### src/rtl/fx2qspi_pkg.sv
// Shared definitions for the FX2-to-QSPI bridge: header layout, mode/direction
// codes and the transfer sequencer state encoding.
package fx2qspi_pkg;

  localparam logic [1:0] MODE_SPI   = 2'b00;
  localparam logic [1:0] MODE_DPI   = 2'b01;
  localparam logic [1:0] MODE_QPI   = 2'b10;
  localparam logic [1:0] MODE_FLUSH = 2'b11;

  localparam logic DIR_OUT = 1'b0;
  localparam logic DIR_IN  = 1'b1;

  localparam int HDR_CS       = 7;
  localparam int HDR_MODE_MSB = 6;
  localparam int HDR_MODE_LSB = 5;
  localparam int HDR_DIR      = 4;
  localparam int HDR_LEN_MSB  = 3;

  typedef enum logic [2:0] {
    ST_IDLE,
    ST_H1,
    ST_DECODE,
    ST_OUT_RUN,
    ST_IN_RUN,
    ST_FLUSH
  } xfer_state_e;

  // Extracts the two-bit mode field from a header byte0.
  function automatic logic [1:0] hdr_mode(input logic [7:0] b);
    return b[HDR_MODE_MSB:HDR_MODE_LSB];
  endfunction

endpackage

### src/rtl/qspi_xfer_sequencer.sv
// Command sequencer between the FX2 OUT-FIFO reader, the QSPI byte engine and
// the FX2 IN-FIFO writer. Parses the two-byte header, owns CS/mode/direction,
// issues one engine request per data byte and returns IN bytes with packet-end.
module qspi_xfer_sequencer
  import fx2qspi_pkg::*;
#(
  parameter int LEN_W          = 12,
  parameter bit PKTEND_ON_LAST = 1'b1
) (
  input  logic       FX_IFCLK,
  input  logic       FX_RST,
  input  logic [7:0] rx_data,
  input  logic       rx_valid,
  output logic       rx_ready,
  output logic [7:0] tx_data,
  output logic       tx_valid,
  output logic       tx_last,
  input  logic       tx_ready,
  output logic       tx_flush,
  output logic       spi_cs,
  output logic [1:0] spi_mode,
  output logic       spi_dir,
  output logic       eng_start,
  output logic [7:0] eng_wdata,
  input  logic       eng_busy,
  input  logic       eng_done,
  input  logic [7:0] eng_rdata,
  output logic       busy
);

  localparam logic [LEN_W-1:0] CNT_ONE = LEN_W'(1);

  xfer_state_e      state, state_next;
  logic [1:0]       hdr_mode_q;
  logic             hdr_dir_q;
  logic [3:0]       len_hi_q;
  logic [7:0]       len_lo_q;
  logic [LEN_W-1:0] count_q;
  logic             cs_q;
  logic [1:0]       mode_q;
  logic             dir_q;
  logic [7:0]       hold_q;
  logic             hold_full_q;
  logic [7:0]       wdata_q;
  logic             start_q;
  logic             inflight_q;
  logic             last_pend_q;
  logic [7:0]       tx_data_q;
  logic             tx_valid_q;
  logic             tx_last_q;
  logic             tx_flush_q;

  logic             issue;
  logic             rx_accept;
  logic             tx_take;
  logic             done_ok;
  logic             count_zero;
  logic             eng_free_in;
  logic             eng_free_out;
  logic [LEN_W-1:0] hdr_len;

  assign hdr_len      = LEN_W'({len_hi_q, len_lo_q});
  assign count_zero   = (count_q == '0);
  assign done_ok      = eng_done && inflight_q;
  assign eng_free_in  = !inflight_q && !start_q && !eng_busy;
  assign eng_free_out = (!inflight_q || eng_done) && !start_q && !eng_busy;
  assign rx_accept    = rx_valid && rx_ready;
  assign tx_take      = tx_valid_q && tx_ready;

  // State register; reset aborts any command in progress.
  always_ff @(posedge FX_IFCLK or posedge FX_RST) begin
    if (FX_RST) state <= ST_IDLE;
    else        state <= state_next;
  end

  // Next-state, rx flow control and engine-request decision.
  always_comb begin
    state_next = state;
    rx_ready   = 1'b0;
    issue      = 1'b0;
    case (state)
      ST_IDLE: begin
        rx_ready = 1'b1;
        if (rx_valid) begin
          if (hdr_mode(rx_data) == MODE_FLUSH) state_next = ST_FLUSH;
          else if (!rx_data[HDR_CS])           state_next = ST_IDLE;
          else                                 state_next = ST_H1;
        end
      end
      ST_H1: begin
        rx_ready = 1'b1;
        if (rx_valid) state_next = ST_DECODE;
      end
      ST_DECODE: begin
        if (!eng_busy) begin
          if (hdr_len == '0)           state_next = ST_IDLE;
          else if (hdr_dir_q == DIR_IN) state_next = ST_IN_RUN;
          else                          state_next = ST_OUT_RUN;
        end
      end
      ST_OUT_RUN: begin
        rx_ready = !hold_full_q && !count_zero;
        issue    = hold_full_q && eng_free_out;
        if (count_zero && !hold_full_q && eng_free_in) state_next = ST_IDLE;
      end
      ST_IN_RUN: begin
        issue = !count_zero && eng_free_in && (!tx_valid_q || tx_ready);
        if (count_zero && eng_free_in && !tx_valid_q) state_next = ST_IDLE;
      end
      ST_FLUSH: begin
        if (!tx_valid_q && !eng_busy) state_next = ST_IDLE;
      end
      default: state_next = ST_IDLE;
    endcase
    if (FX_RST) begin
      rx_ready = 1'b0;
      issue    = 1'b0;
    end
  end

  // Header capture, link registers, byte counter, holding and tx registers.
  always_ff @(posedge FX_IFCLK or posedge FX_RST) begin
    if (FX_RST) begin
      hdr_mode_q  <= '0;
      hdr_dir_q   <= 1'b0;
      len_hi_q    <= '0;
      len_lo_q    <= '0;
      count_q     <= '0;
      cs_q        <= 1'b0;
      mode_q      <= '0;
      dir_q       <= 1'b0;
      hold_q      <= '0;
      hold_full_q <= 1'b0;
      wdata_q     <= '0;
      start_q     <= 1'b0;
      inflight_q  <= 1'b0;
      last_pend_q <= 1'b0;
      tx_data_q   <= '0;
      tx_valid_q  <= 1'b0;
      tx_last_q   <= 1'b0;
      tx_flush_q  <= 1'b0;
    end else begin
      start_q    <= issue;
      tx_flush_q <= (state == ST_FLUSH) && (state_next == ST_IDLE);

      if (state == ST_IDLE && rx_accept) begin
        hdr_mode_q <= hdr_mode(rx_data);
        hdr_dir_q  <= rx_data[HDR_DIR];
        len_hi_q   <= rx_data[HDR_LEN_MSB:0];
        if (hdr_mode(rx_data) != MODE_FLUSH && !rx_data[HDR_CS]) cs_q <= 1'b0;
      end

      if (state == ST_H1 && rx_accept) len_lo_q <= rx_data;

      if (state == ST_DECODE && !eng_busy) begin
        cs_q    <= 1'b1;
        mode_q  <= hdr_mode_q;
        dir_q   <= hdr_dir_q;
        count_q <= hdr_len;
      end

      if (state == ST_OUT_RUN && rx_accept) begin
        hold_q      <= rx_data;
        hold_full_q <= 1'b1;
      end

      if (issue) begin
        count_q     <= count_q - CNT_ONE;
        last_pend_q <= (count_q == CNT_ONE);
        if (state == ST_OUT_RUN) begin
          wdata_q     <= hold_q;
          hold_full_q <= 1'b0;
        end
      end

      if (issue)        inflight_q <= 1'b1;
      else if (done_ok) inflight_q <= 1'b0;

      if (tx_take) begin
        tx_valid_q <= 1'b0;
        tx_last_q  <= 1'b0;
      end
      if (done_ok && state == ST_IN_RUN) begin
        tx_data_q  <= eng_rdata;
        tx_valid_q <= 1'b1;
        tx_last_q  <= PKTEND_ON_LAST && last_pend_q;
      end
    end
  end

  // A request with an empty counter or an eng_done with nothing in flight is a protocol error.
  assert property (@(posedge FX_IFCLK) disable iff (FX_RST) issue |-> !count_zero);
  assert property (@(posedge FX_IFCLK) disable iff (FX_RST) eng_done |-> inflight_q);

  assign tx_data   = tx_data_q;
  assign tx_valid  = tx_valid_q;
  assign tx_last   = tx_last_q;
  assign tx_flush  = tx_flush_q;
  assign spi_cs    = cs_q;
  assign spi_mode  = mode_q;
  assign spi_dir   = dir_q;
  assign eng_start = start_q;
  assign eng_wdata = wdata_q;
  assign busy      = (state != ST_IDLE);

endmodule
### config.mk
export PLATFORM = asap7
export DESIGN_NAME = qspi_xfer_sequencer
export DESIGN_NICKNAME = d
export VERILOG_FILES = /design/src/rtl/fx2qspi_pkg.sv /design/src/rtl/qspi_xfer_sequencer.sv
export SDC_FILE = /design/constraint.sdc
export NUM_CORES = 1
export LEC_CHECK = 0
export ABC_AREA = 1
export BUFFER_PORTS_ARGS = -buffer_cell BUFx4_ASAP7_75t_R
export CAP_MARGIN = 20
export CORE_ASPECT_RATIO = 1.1
export CORE_UTILIZATION = 60
export CORNER = BC
export CTS_CLUSTER_SIZE = 24
export DETAILED_ROUTE_END_ITERATION = 16
export GPL_ROUTABILITY_DRIVEN = 0
export PLACE_DENSITY = 0.82
export SYNTH_ARGS = -nofsm -noshare
export SYNTH_HDL_FRONTEND = slang
export SYNTH_SLANG_ARGS = --single-unit
### constraint.sdc
# times in ps, capacitances in fF
create_clock -name FX_IFCLK -period 420 [get_ports FX_IFCLK]
set_input_delay 63 -clock FX_IFCLK [delete_from_list [all_inputs] [get_ports FX_IFCLK]]
set_output_delay 63 -clock FX_IFCLK [all_outputs]
set_load 10 [all_outputs]
==> results of run 1 <==
layout by cell type, fill, tap and decap left out, types with 7 or more instances in the layout:
master,Yosys,layout
DFFASRHQNx1,65,65
AOI22x1,9,9
BUFx2,11,9
BUFx4,0,47
XOR2x2,7,7
OA21x2,9,9
NOR2x1,39,39
AND3x1,12,12
AOI21x1,17,17
AO21x1,33,33
OAI21x1,35,35
NAND2x1,40,40
AND4x1,12,12
INVx1,64,63
TIEHIx1,1,65
critical path: cells and delay by family, from the launching register on:
family | cells | cell delay, ps
simple gates | 3 | 63
flops | 1 | 60
compound gates | 2 | 48
buf+inv | 1 | 41
path summary, 6_finish.rpt:
path / depth (start not counted) / slack, ps / endpoint
max reg2reg: 9 / 131 / count_q[9]
min reg2reg: 1 / 39 / count_q[11]
max: 6 / 94 / rx_ready
min: 2 / 33 / tx_data[1]
max in group asynchronous: 3 / 300 / tx_data[5]
min in group asynchronous: 2 / 38 / tx_valid
sequential cells by signal (all words and copies together), names as in the netlist, 3 cells and up:
signal	count
hold_q	8
len_lo_q	8
eng_wdata	8
state	3
tx_data	8
len_hi_q	4
count_q	12
area by class of cell:
type,instances,area [um2]
Timing Repair Buffer,51,5.15
Clock inverter,3,0.233
Tie cell,65,2.84
Clock buffer,13,1.47
Fill cell,444,22.7
Multi-Input combinational cell,232,24.0
Inverter,66,2.93
Tap cell,72,2.10
Sequential cell,65,24.6
layer usage:
layer	GRT usage (%)	vias up
M1	-	1377
M2	23.0	2034
M3	18.4	246
M4	2.27	30
M5	3.01	0
M6	0	0
M7	0	-
through the flow:
stage,util (%),setup slack (ps),total power [mW],instance area [um2],cells
after detailed placement,71.6,127,1.07,61.6,551
after CTS,73.6,94.7,1.24,63.3,567
after global placement,71.6,131,1.06,61.6,551
after global routing,73.6,83.8,1.27,63.3,567
after floorplan,-,178,0.961,55.3,441
final,73.6,94.2,1.23,63.3,567
power breakdown:
group          leakage [nW]  internal (mW)  total, mW  switching, mW
Sequential             7.48          0.358      0.441         0.0827
Combinational          21.9          0.241      0.621          0.379
Clock                  1.32         0.0858      0.173         0.0872
logic make-up (layout without fill, tap and decap cells):
logic type | Yosys count | after routing
AND/OR/NAND/NOR | 120 | 120
AO/OA/AOI/OAI | 104 | 104
buffers and inverters | 79 | 133
flip-flops | 65 | 65
XOR/XNOR | 8 | 8
other | 1 | 65
==> results.yml, run 1 <==
status:
  status: "complete, no violations"
yosys:
  synth_ff_type: "DFFASRHQNx1"
  synthCells: 377
  syn_avg_cell_area_um2: 0.139
  yosys.area_share.simple_pct: 21.6
  yosysWarnings: 1
  yosys.area_share.xor_xnor_pct: 2.44
  synth_cell_types: 27
  synth_compound_area_share_pct: 21.5
  async_reset_ff_share_pct: 100
  synthTopCellsByArea: "DFFASRHQNx1, OAI21x1, NAND2x1, NOR2x1, AO21x1"
  yosys.area.top_type_share_pct: 46.9
  synth_fa_ha_area_share_pct: 0
  synth_area_um2: 52.5
  synth-seq-cells: 65
  yosys.area.top_type: "DFFASRHQNx1"
  ys_seq_area_share_pct: 46.9
  synth_comb_area_leader: "simple AND/OR/NAND/NOR gates"
  yosysMostFrequentCell: "DFFASRHQNx1"
  synth_commonest_cells: "DFFASRHQNx1, INVx1, NAND2x1"
routing:
  drtIter0Drc: 119
  num_vias: 3687
  wirelength_um: 955
  drt-m2-wl_um: 364
  drc: 0
  post_drt_wl_per_cell_um: 1.68
  top_layer: "M5"
  wl_m3_um: 461
  drtAntennaViolNets: 0
  wl_m4_um: 101
  dr.pass1.iters: 5
  drt-vias-per-instance: 6.50
clock_tree:
  cts-resized-gates: 0
  htreeDepth: 3
  cts_tree: "done"
  cts.hold.buffers_added: 0
  insertion_delay_ps: 46
  clkSinkCount: 65
  cts_buffer_depth: 2
  post-cts-setup-buffers: 0
  cts_buffers: 9
  cts_root_buffer: "BUFx2"
  clkTransAtPathRegs_ps: 25
timing:
  maxSlewViolCount: 0
  fmax_ghz: 3.07
  timing.final.hold_violations: 0
  rsz0062_at_grt: "false"
  worst_pin_slew_ps: 117
  fin_setup_tns_ps: 0
  finalSetupViolations: 0
  min_period_ps: 326
  finClkSkew_ps: 3.38
  slew_headroom_pct: 63.5
  hold_slack_ps: 32.9
  finalCritPeriodShare_pct: 77.6
setup_path:
  arrival_ps: 263
  required_ps: 357
  max_stage_delay_ps: 60
  startpoint_type: "flop"
  crit_top_cell: "NAND2x2"
  crit_chain: "NAND2x2, NOR2x2, NAND2x2, OAI21x1, AOI21x1, BUFx4"
  critPathCaptureType: "output pin"
  worstSetupPathType: "reg -> out"
  startpoint: "count_q[0]"
  crit_path_top_delay_cell: "DFFASRHQNx1"
  rr_startpoint: "count_q[0]"
  cp_max_fo: 15
floorplanning:
  die_w_um: 10.9
  die-area_um2: 129
  pin_count: 48
  rows: 36
  start_util_pct: 61.0
  die_h_um: 11.8
  core_area_um2: 86.1
global_routing:
  gr-total-overflow: 0
  track_usage_pct: 9.46
  grt_pass1_wl_mm: 1.58
  grt_pass1_vias: 3311
  grt_max_degree: 42
place:
  place_hpwl_um: 729
  port_buffers: 47
min_path:
  min-delay-start: "eng_rdata[1]"
  hold_class: "in -> reg"
power_and_ir_drop:
  power_density_nw_per_um2: 19500
  power.leakage_nw: 30.7
  ir_drop_mv: 5.19
cells_and_area:
  nNetsFinal: 512
  syn_to_final_growth_pct: 20.5
  drive_gt1_share_pct: 19.4
  diodes: 0
run:
  drv_cap: 0
Note: power is estimated with default switching activity, not from simulation.
==> inputs of run 2 (changes only) <==
- CORE_UTILIZATION: 60 -> 59
- PLACE_DENSITY: 0.82 -> 0.81
- clock period: 420 -> 300 ps (I/O delays scaled with it)
==> run 2 against run 1 <==
  * Worst hold slack lost 19 ps
  * Die area grew 1.4%
  * Routed wire length shrank 3.2%
==> results.yml, run 2 (synthesis gave the netlist of run 1 again) <==
power_and_ir_drop:
  ir_drop_mv: 7.06
  power_density_nw_per_um2: 26700
  p_total_mw: 1.69
  power.leakage_nw: 30.6
timing:
  fmax_ghz: 3.75
  worst_pin_slew_ps: 117
  slew_headroom_pct: 63.4
  rsz0062_at_grt: "false"
  finClkSkew_ps: 4.36
  layout_setup_ws_ps: 33.0
  min_period_ps: 267
  finalSetupViolations: 0
  finalCritPeriodShare_pct: 89.0
  timing.final.hold_violations: 0
  maxSlewViolCount: 0
  fin_setup_tns_ps: 0
  hold_slack_ps: 13.5
clock_tree:
  post-cts-setup-buffers: 1
  clkSinkCount: 65
  clkTransAtPathRegs_ps: 27
  cts.hold.buffers_added: 0
  htreeDepth: 3
  insertion_delay_ps: 47
  cts-resized-gates: 0
  cts_buffer_depth: 2
  cts_tree: "done"
  cts_buffers: 9
  cts_root_buffer: "BUFx2"
setup_path:
  cp_max_fo: 7
  rr_startpoint: "count_q[0]"
  startpoint_type: "flop"
  max_stage_delay_ps: 60
  critPathCaptureType: "output pin"
  worstSetupPathType: "reg -> out"
  crit_top_cell: "NAND2x2"
  required_ps: 255
  arrival_ps: 222
  crit_path_top_delay_cell: "DFFASRHQNx1"
  startpoint: "count_q[0]"
  crit_chain: "NAND2x2, NOR2x2, NAND2x2, OAI21x1, AOI21x1, BUFx4"
global_routing:
  gr-total-overflow: 0
  grt_pass1_wl_mm: 1.57
  grt_pass1_vias: 3313
  track_usage_pct: 9.28
  grt_max_degree: 60
routing:
  drc: 0
  wl_m3_um: 461
  drtIter0Drc: 103
  wirelength_um: 924
  dr.pass1.iters: 3
  drt-vias-per-instance: 6.28
  num_vias: 3572
  wl_m4_um: 86
  drt-m2-wl_um: 348
  post_drt_wl_per_cell_um: 1.62
  drtAntennaViolNets: 0
floorplanning:
  start_util_pct: 60.3
  pin_count: 48
  die_h_um: 11.9
  die-area_um2: 131
  rows: 36
  core_area_um2: 87.1
  die_w_um: 11.0
cells_and_area:
  nNetsFinal: 514
  n_fill_cell: 452
  finalInstanceArea_um2: 63.2
  top_register: "count_q"
  largest_reg_flops: 12
  diodes: 0
  syn_to_final_growth_pct: 20.3
  layout_common_cells: "DFFASRHQNx1, TIEHIx1, INVx1"
  final_core_util_pct: 72.5
  drive_gt1_share_pct: 19.7
  layout.cells.non_filler: 569
min_path:
  hold_class: "in -> reg"
  min-delay-start: "eng_rdata[2]"
place:
  placed_cells: 552
  placed_area_um2: 61.8
  port_buffers: 47
  place_hpwl_um: 710
  pre_cts_ws_ps: 41.8
run:
  drv_cap: 0
status:
  status: "complete, no violations"
run 2: changes by cell type in the layout (fill, tap and decap cells not counted), sizes merged:
| cell | previous run | this run |
|---|---|---|
| INV | 69 | 72 |
| BUF | 64 | 63 |
run 2: worst paths after layout:
path / to / slack, ps / depth (start not counted)
max in group asynchronous: len_hi_q[3] / 199 / 4
max reg2reg: count_q[4] / 42 / 8
min in group asynchronous: hold_q[6] / 27 / 3
max: rx_ready / 33 / 6
min reg2reg: count_q[11] / 39 / 1
min: tx_data[2] / 14 / 2
run 2: routing by layer:
metal | vias to the layer above | global-route usage (%) | part of all wire (%)
M1 | 1381 | - | -
M2 | 1949 | 22.4 | 38
M3 | 212 | 18.4 | 50
M4 | 30 | 2.29 | 9.3
M5 | 0 | 2.57 | 2.9
M6 | 0 | 0 | 0
M7 | - | 0 | 0
run 2: area by class of cell:
cell class	instances	area, um2	area share (%)
tie	65	2.84	4.50
clock buffer	10	0.831	1.31
inverter	66	2.93	4.64
timing repair buffer	53	5.38	8.51
tap	72	2.10	3.32
multi-input combinational	232	24.0	37.9
sequential	65	24.6	39.0
clock inverter	6	0.510	0.807
run 2: report_power, final:
part	internal [mW]	total, mW	switching [mW]	leakage, nW
sequential	0.501	0.618	0.117	7.48
combinational	0.341	0.871	0.530	22.2
clock	0.0682	0.198	0.130	0.919
total	0.910	1.69	0.777	30.6
run 2: worst max-delay path, delay by kind of cell (launching register included):
family / cells / cell delay [ps]
buffers and inverters: 1 / 28
AOI/OAI and AO/OA: 2 / 22
DFF: 1 / 60
and+or+nand+nor: 3 / 62
==> inputs of run 3 (changes only) <==
- GPL_TIMING_DRIVEN: default -> 0
==> run 3 against run 2 <==
  * Critical path depth increased by 1
  * Setup slack got worse by 17 ps
  * First-iteration DRC count increased by 8.7%
  * Die area unchanged
  * Cell count increased by 3.2%
  * Core utilization increased by 2.0 points
  * Critical path type unchanged
==> results.yml, run 3 (synthesis gave the netlist of run 1 again) <==
timing:
  min_period_ps: 284
  slew_headroom_pct: 57.4
  worst_pin_slew_ps: 136
  fin_setup_tns_ps: 0
  finClkSkew_ps: 4.33
  finalCritPeriodShare_pct: 94.5
  fmax_ghz: 3.53
  rsz0062_at_grt: "false"
  timing.final.hold_violations: 0
  finalSetupViolations: 0
  maxSlewViolCount: 0
setup_path:
  crit_path_end: "rx_ready"
  r2r_cells: 10
  crit_path_top_delay_cell: "DFFASRHQNx1"
  cp_max_fo: 10
  startpoint_type: "flop"
  required_ps: 255
  rr_endpoint: "len_hi_q[0]"
  crit_top_cell: "NAND2x2"
  critPathCaptureType: "output pin"
  arrival_ps: 239
  r2r_slack_ps: 69
  startpoint: "count_q[2]"
  rr_startpoint: "count_q[2]"
  max_stage_delay_ps: 52
  worstSetupPathType: "reg -> out"
  crit_chain: "NAND2x2, NOR2x1, NAND2x2, OAI21x1, AOI21x1, BUFx3, BUFx4"
power_and_ir_drop:
  p_int_mw: 0.973
  combinationalPowerShare_pct: 52.7
  clkPwrFrac_pct: 12.7
  p_seq_share_pct: 34.6
  power.leakage_nw: 32.2
  power_switching_mw: 0.774
  ir_drop_mv: 6.97
  swShare_pct: 44.3
  power_density_nw_per_um2: 26900
global_routing:
  track_usage_pct: 9.71
  grt_max_degree: 43
  gr-total-overflow: 0
  grt_pass1_vias: 3475
  grt_pass1_wl_mm: 1.62
clock_tree:
  cts_tree: "done"
  cts_buffer_depth: 2
  cts_buffers: 9
  clkSinkCount: 65
  cts.hold.buffers_added: 0
  htreeDepth: 3
  cts_root_buffer: "BUFx2"
  insertion_delay_ps: 47
  clkTransAtPathRegs_ps: 25
routing:
  wl_m3_um: 470
  wirelength_um: 954
  drtAntennaViolNets: 0
  num_vias: 3595
  dr.pass1.iters: 4
  drtIter0Drc: 112
  wl_m4_um: 82
  drt-m2-wl_um: 362
  post_drt_wl_per_cell_um: 1.63
  drc: 0
  drt-vias-per-instance: 6.12
floorplanning:
  die-area_um2: 131
  rows: 36
  core_area_um2: 87.1
  start_util_pct: 60.3
  die_w_um: 11.0
  pin_count: 48
  die_h_um: 11.9
cells_and_area:
  drive_gt1_share_pct: 22.3
  top_register: "count_q"
  n_fill_cell: 459
  layout_common_cells: "DFFASRHQNx1, TIEHIx1, INVx1"
  largest_reg_flops: 12
  syn_to_final_growth_pct: 23.7
  nNetsFinal: 532
  diodes: 0
  finalInstanceArea_um2: 65.0
min_path:
  min-delay-start: "eng_rdata[2]"
  hold_class: "in -> reg"
place:
  place_hpwl_um: 744
  port_buffers: 47
  placed_area_um2: 62.6
run:
  drv_cap: 0
status:
  status: "complete, no violations"
run 3: changes by cell type in the layout (fill, tap and decap cells not counted), moves of 2 or more:
| cell | delta |
|---|---|
| BUFx12 | +2 |
| BUFx2 | +12 |
| BUFx3 | +8 |
| INVx3 | -2 |
run 3: area by class of cell:
type | instances | area, um2 | area share (%)
Tie cell | 65 | 2.84 | 4.38
Timing Repair Buffer | 58 | 5.99 | 9.22
Tap cell | 72 | 2.10 | 3.23
Clock buffer | 13 | 1.27 | 1.95
Clock inverter | 3 | 0.262 | 0.404
Multi-Input combinational cell | 232 | 24.0 | 36.9
Sequential cell | 65 | 24.6 | 37.9
Inverter | 66 | 2.92 | 4.49
Buffer | 13 | 0.991 | 1.53
run 3: worst max-delay path: cells and delay by family (launching register included):
family                 cells  cell delay, ps
and+or+nand+nor            3              58
DFF                        1              52
buffers and inverters      2              51
AOI/OAI and AO/OA          2              27
run 3: how the worst min path moves through the flow:
stage,to,slack (ps),cells past startpoint
after global routing,tx_data[2],10,2
after detailed placement,count_q[11],39,1
final,tx_data[2],14,2
after floorplan,count_q[11],37,1
after global placement,count_q[11],38,1
after CTS,tx_data[2],13,2
run 3: stage by stage:
step	power [mW]	utilization, %	setup slack (ps)	instances	hold WS, ps
after floorplan	1.34	-	65.4	441	36.8
after global placement	1.49	71.4	25.7	560	38.4
after detailed placement	1.50	71.8	40.2	561	38.8
after CTS	1.74	74.3	0.737	584	13.1
after global routing	1.81	74.6	3.64	587	9.79
final	1.75	74.6	16.5	587	14.0
run 3: power by group through the flow:
stage / Clock (mW) / Sequential, mW / Combinational [mW]
after global placement: 0 / 0.624 / 0.865
after CTS: 0.222 / 0.605 / 0.915
final: 0.221 / 0.605 / 0.921
after floorplan: 0 / 0.612 / 0.732
after global routing: 0.233 / 0.614 / 0.960
after detailed placement: 0 / 0.627 / 0.875
run 3: timing repair:
| action | 4_1_cts | 5_1_grt |
|---|---|---|
| setup endpoints to repair | 1 | 1 |
| resized for setup | 0 | 1 |
| gates cloned | 0 | 0 |
| pin swaps | 1 | 0 |
| setup buffers | 7 | 3 |
run 3: layer usage:
| layer | global-route usage, % | vias to the layer above | part of all wire (%) |
|---|---|---|---|
| M1 | - | 1417 | - |
| M2 | 22.5 | 1966 | 38 |
| M3 | 19.1 | 182 | 49 |
| M4 | 2.57 | 30 | 8.6 |
| M5 | 3.68 | 0 | 4.0 |
| M6 | 0 | 0 | 0 |
| M7 | 0 | - | 0 |
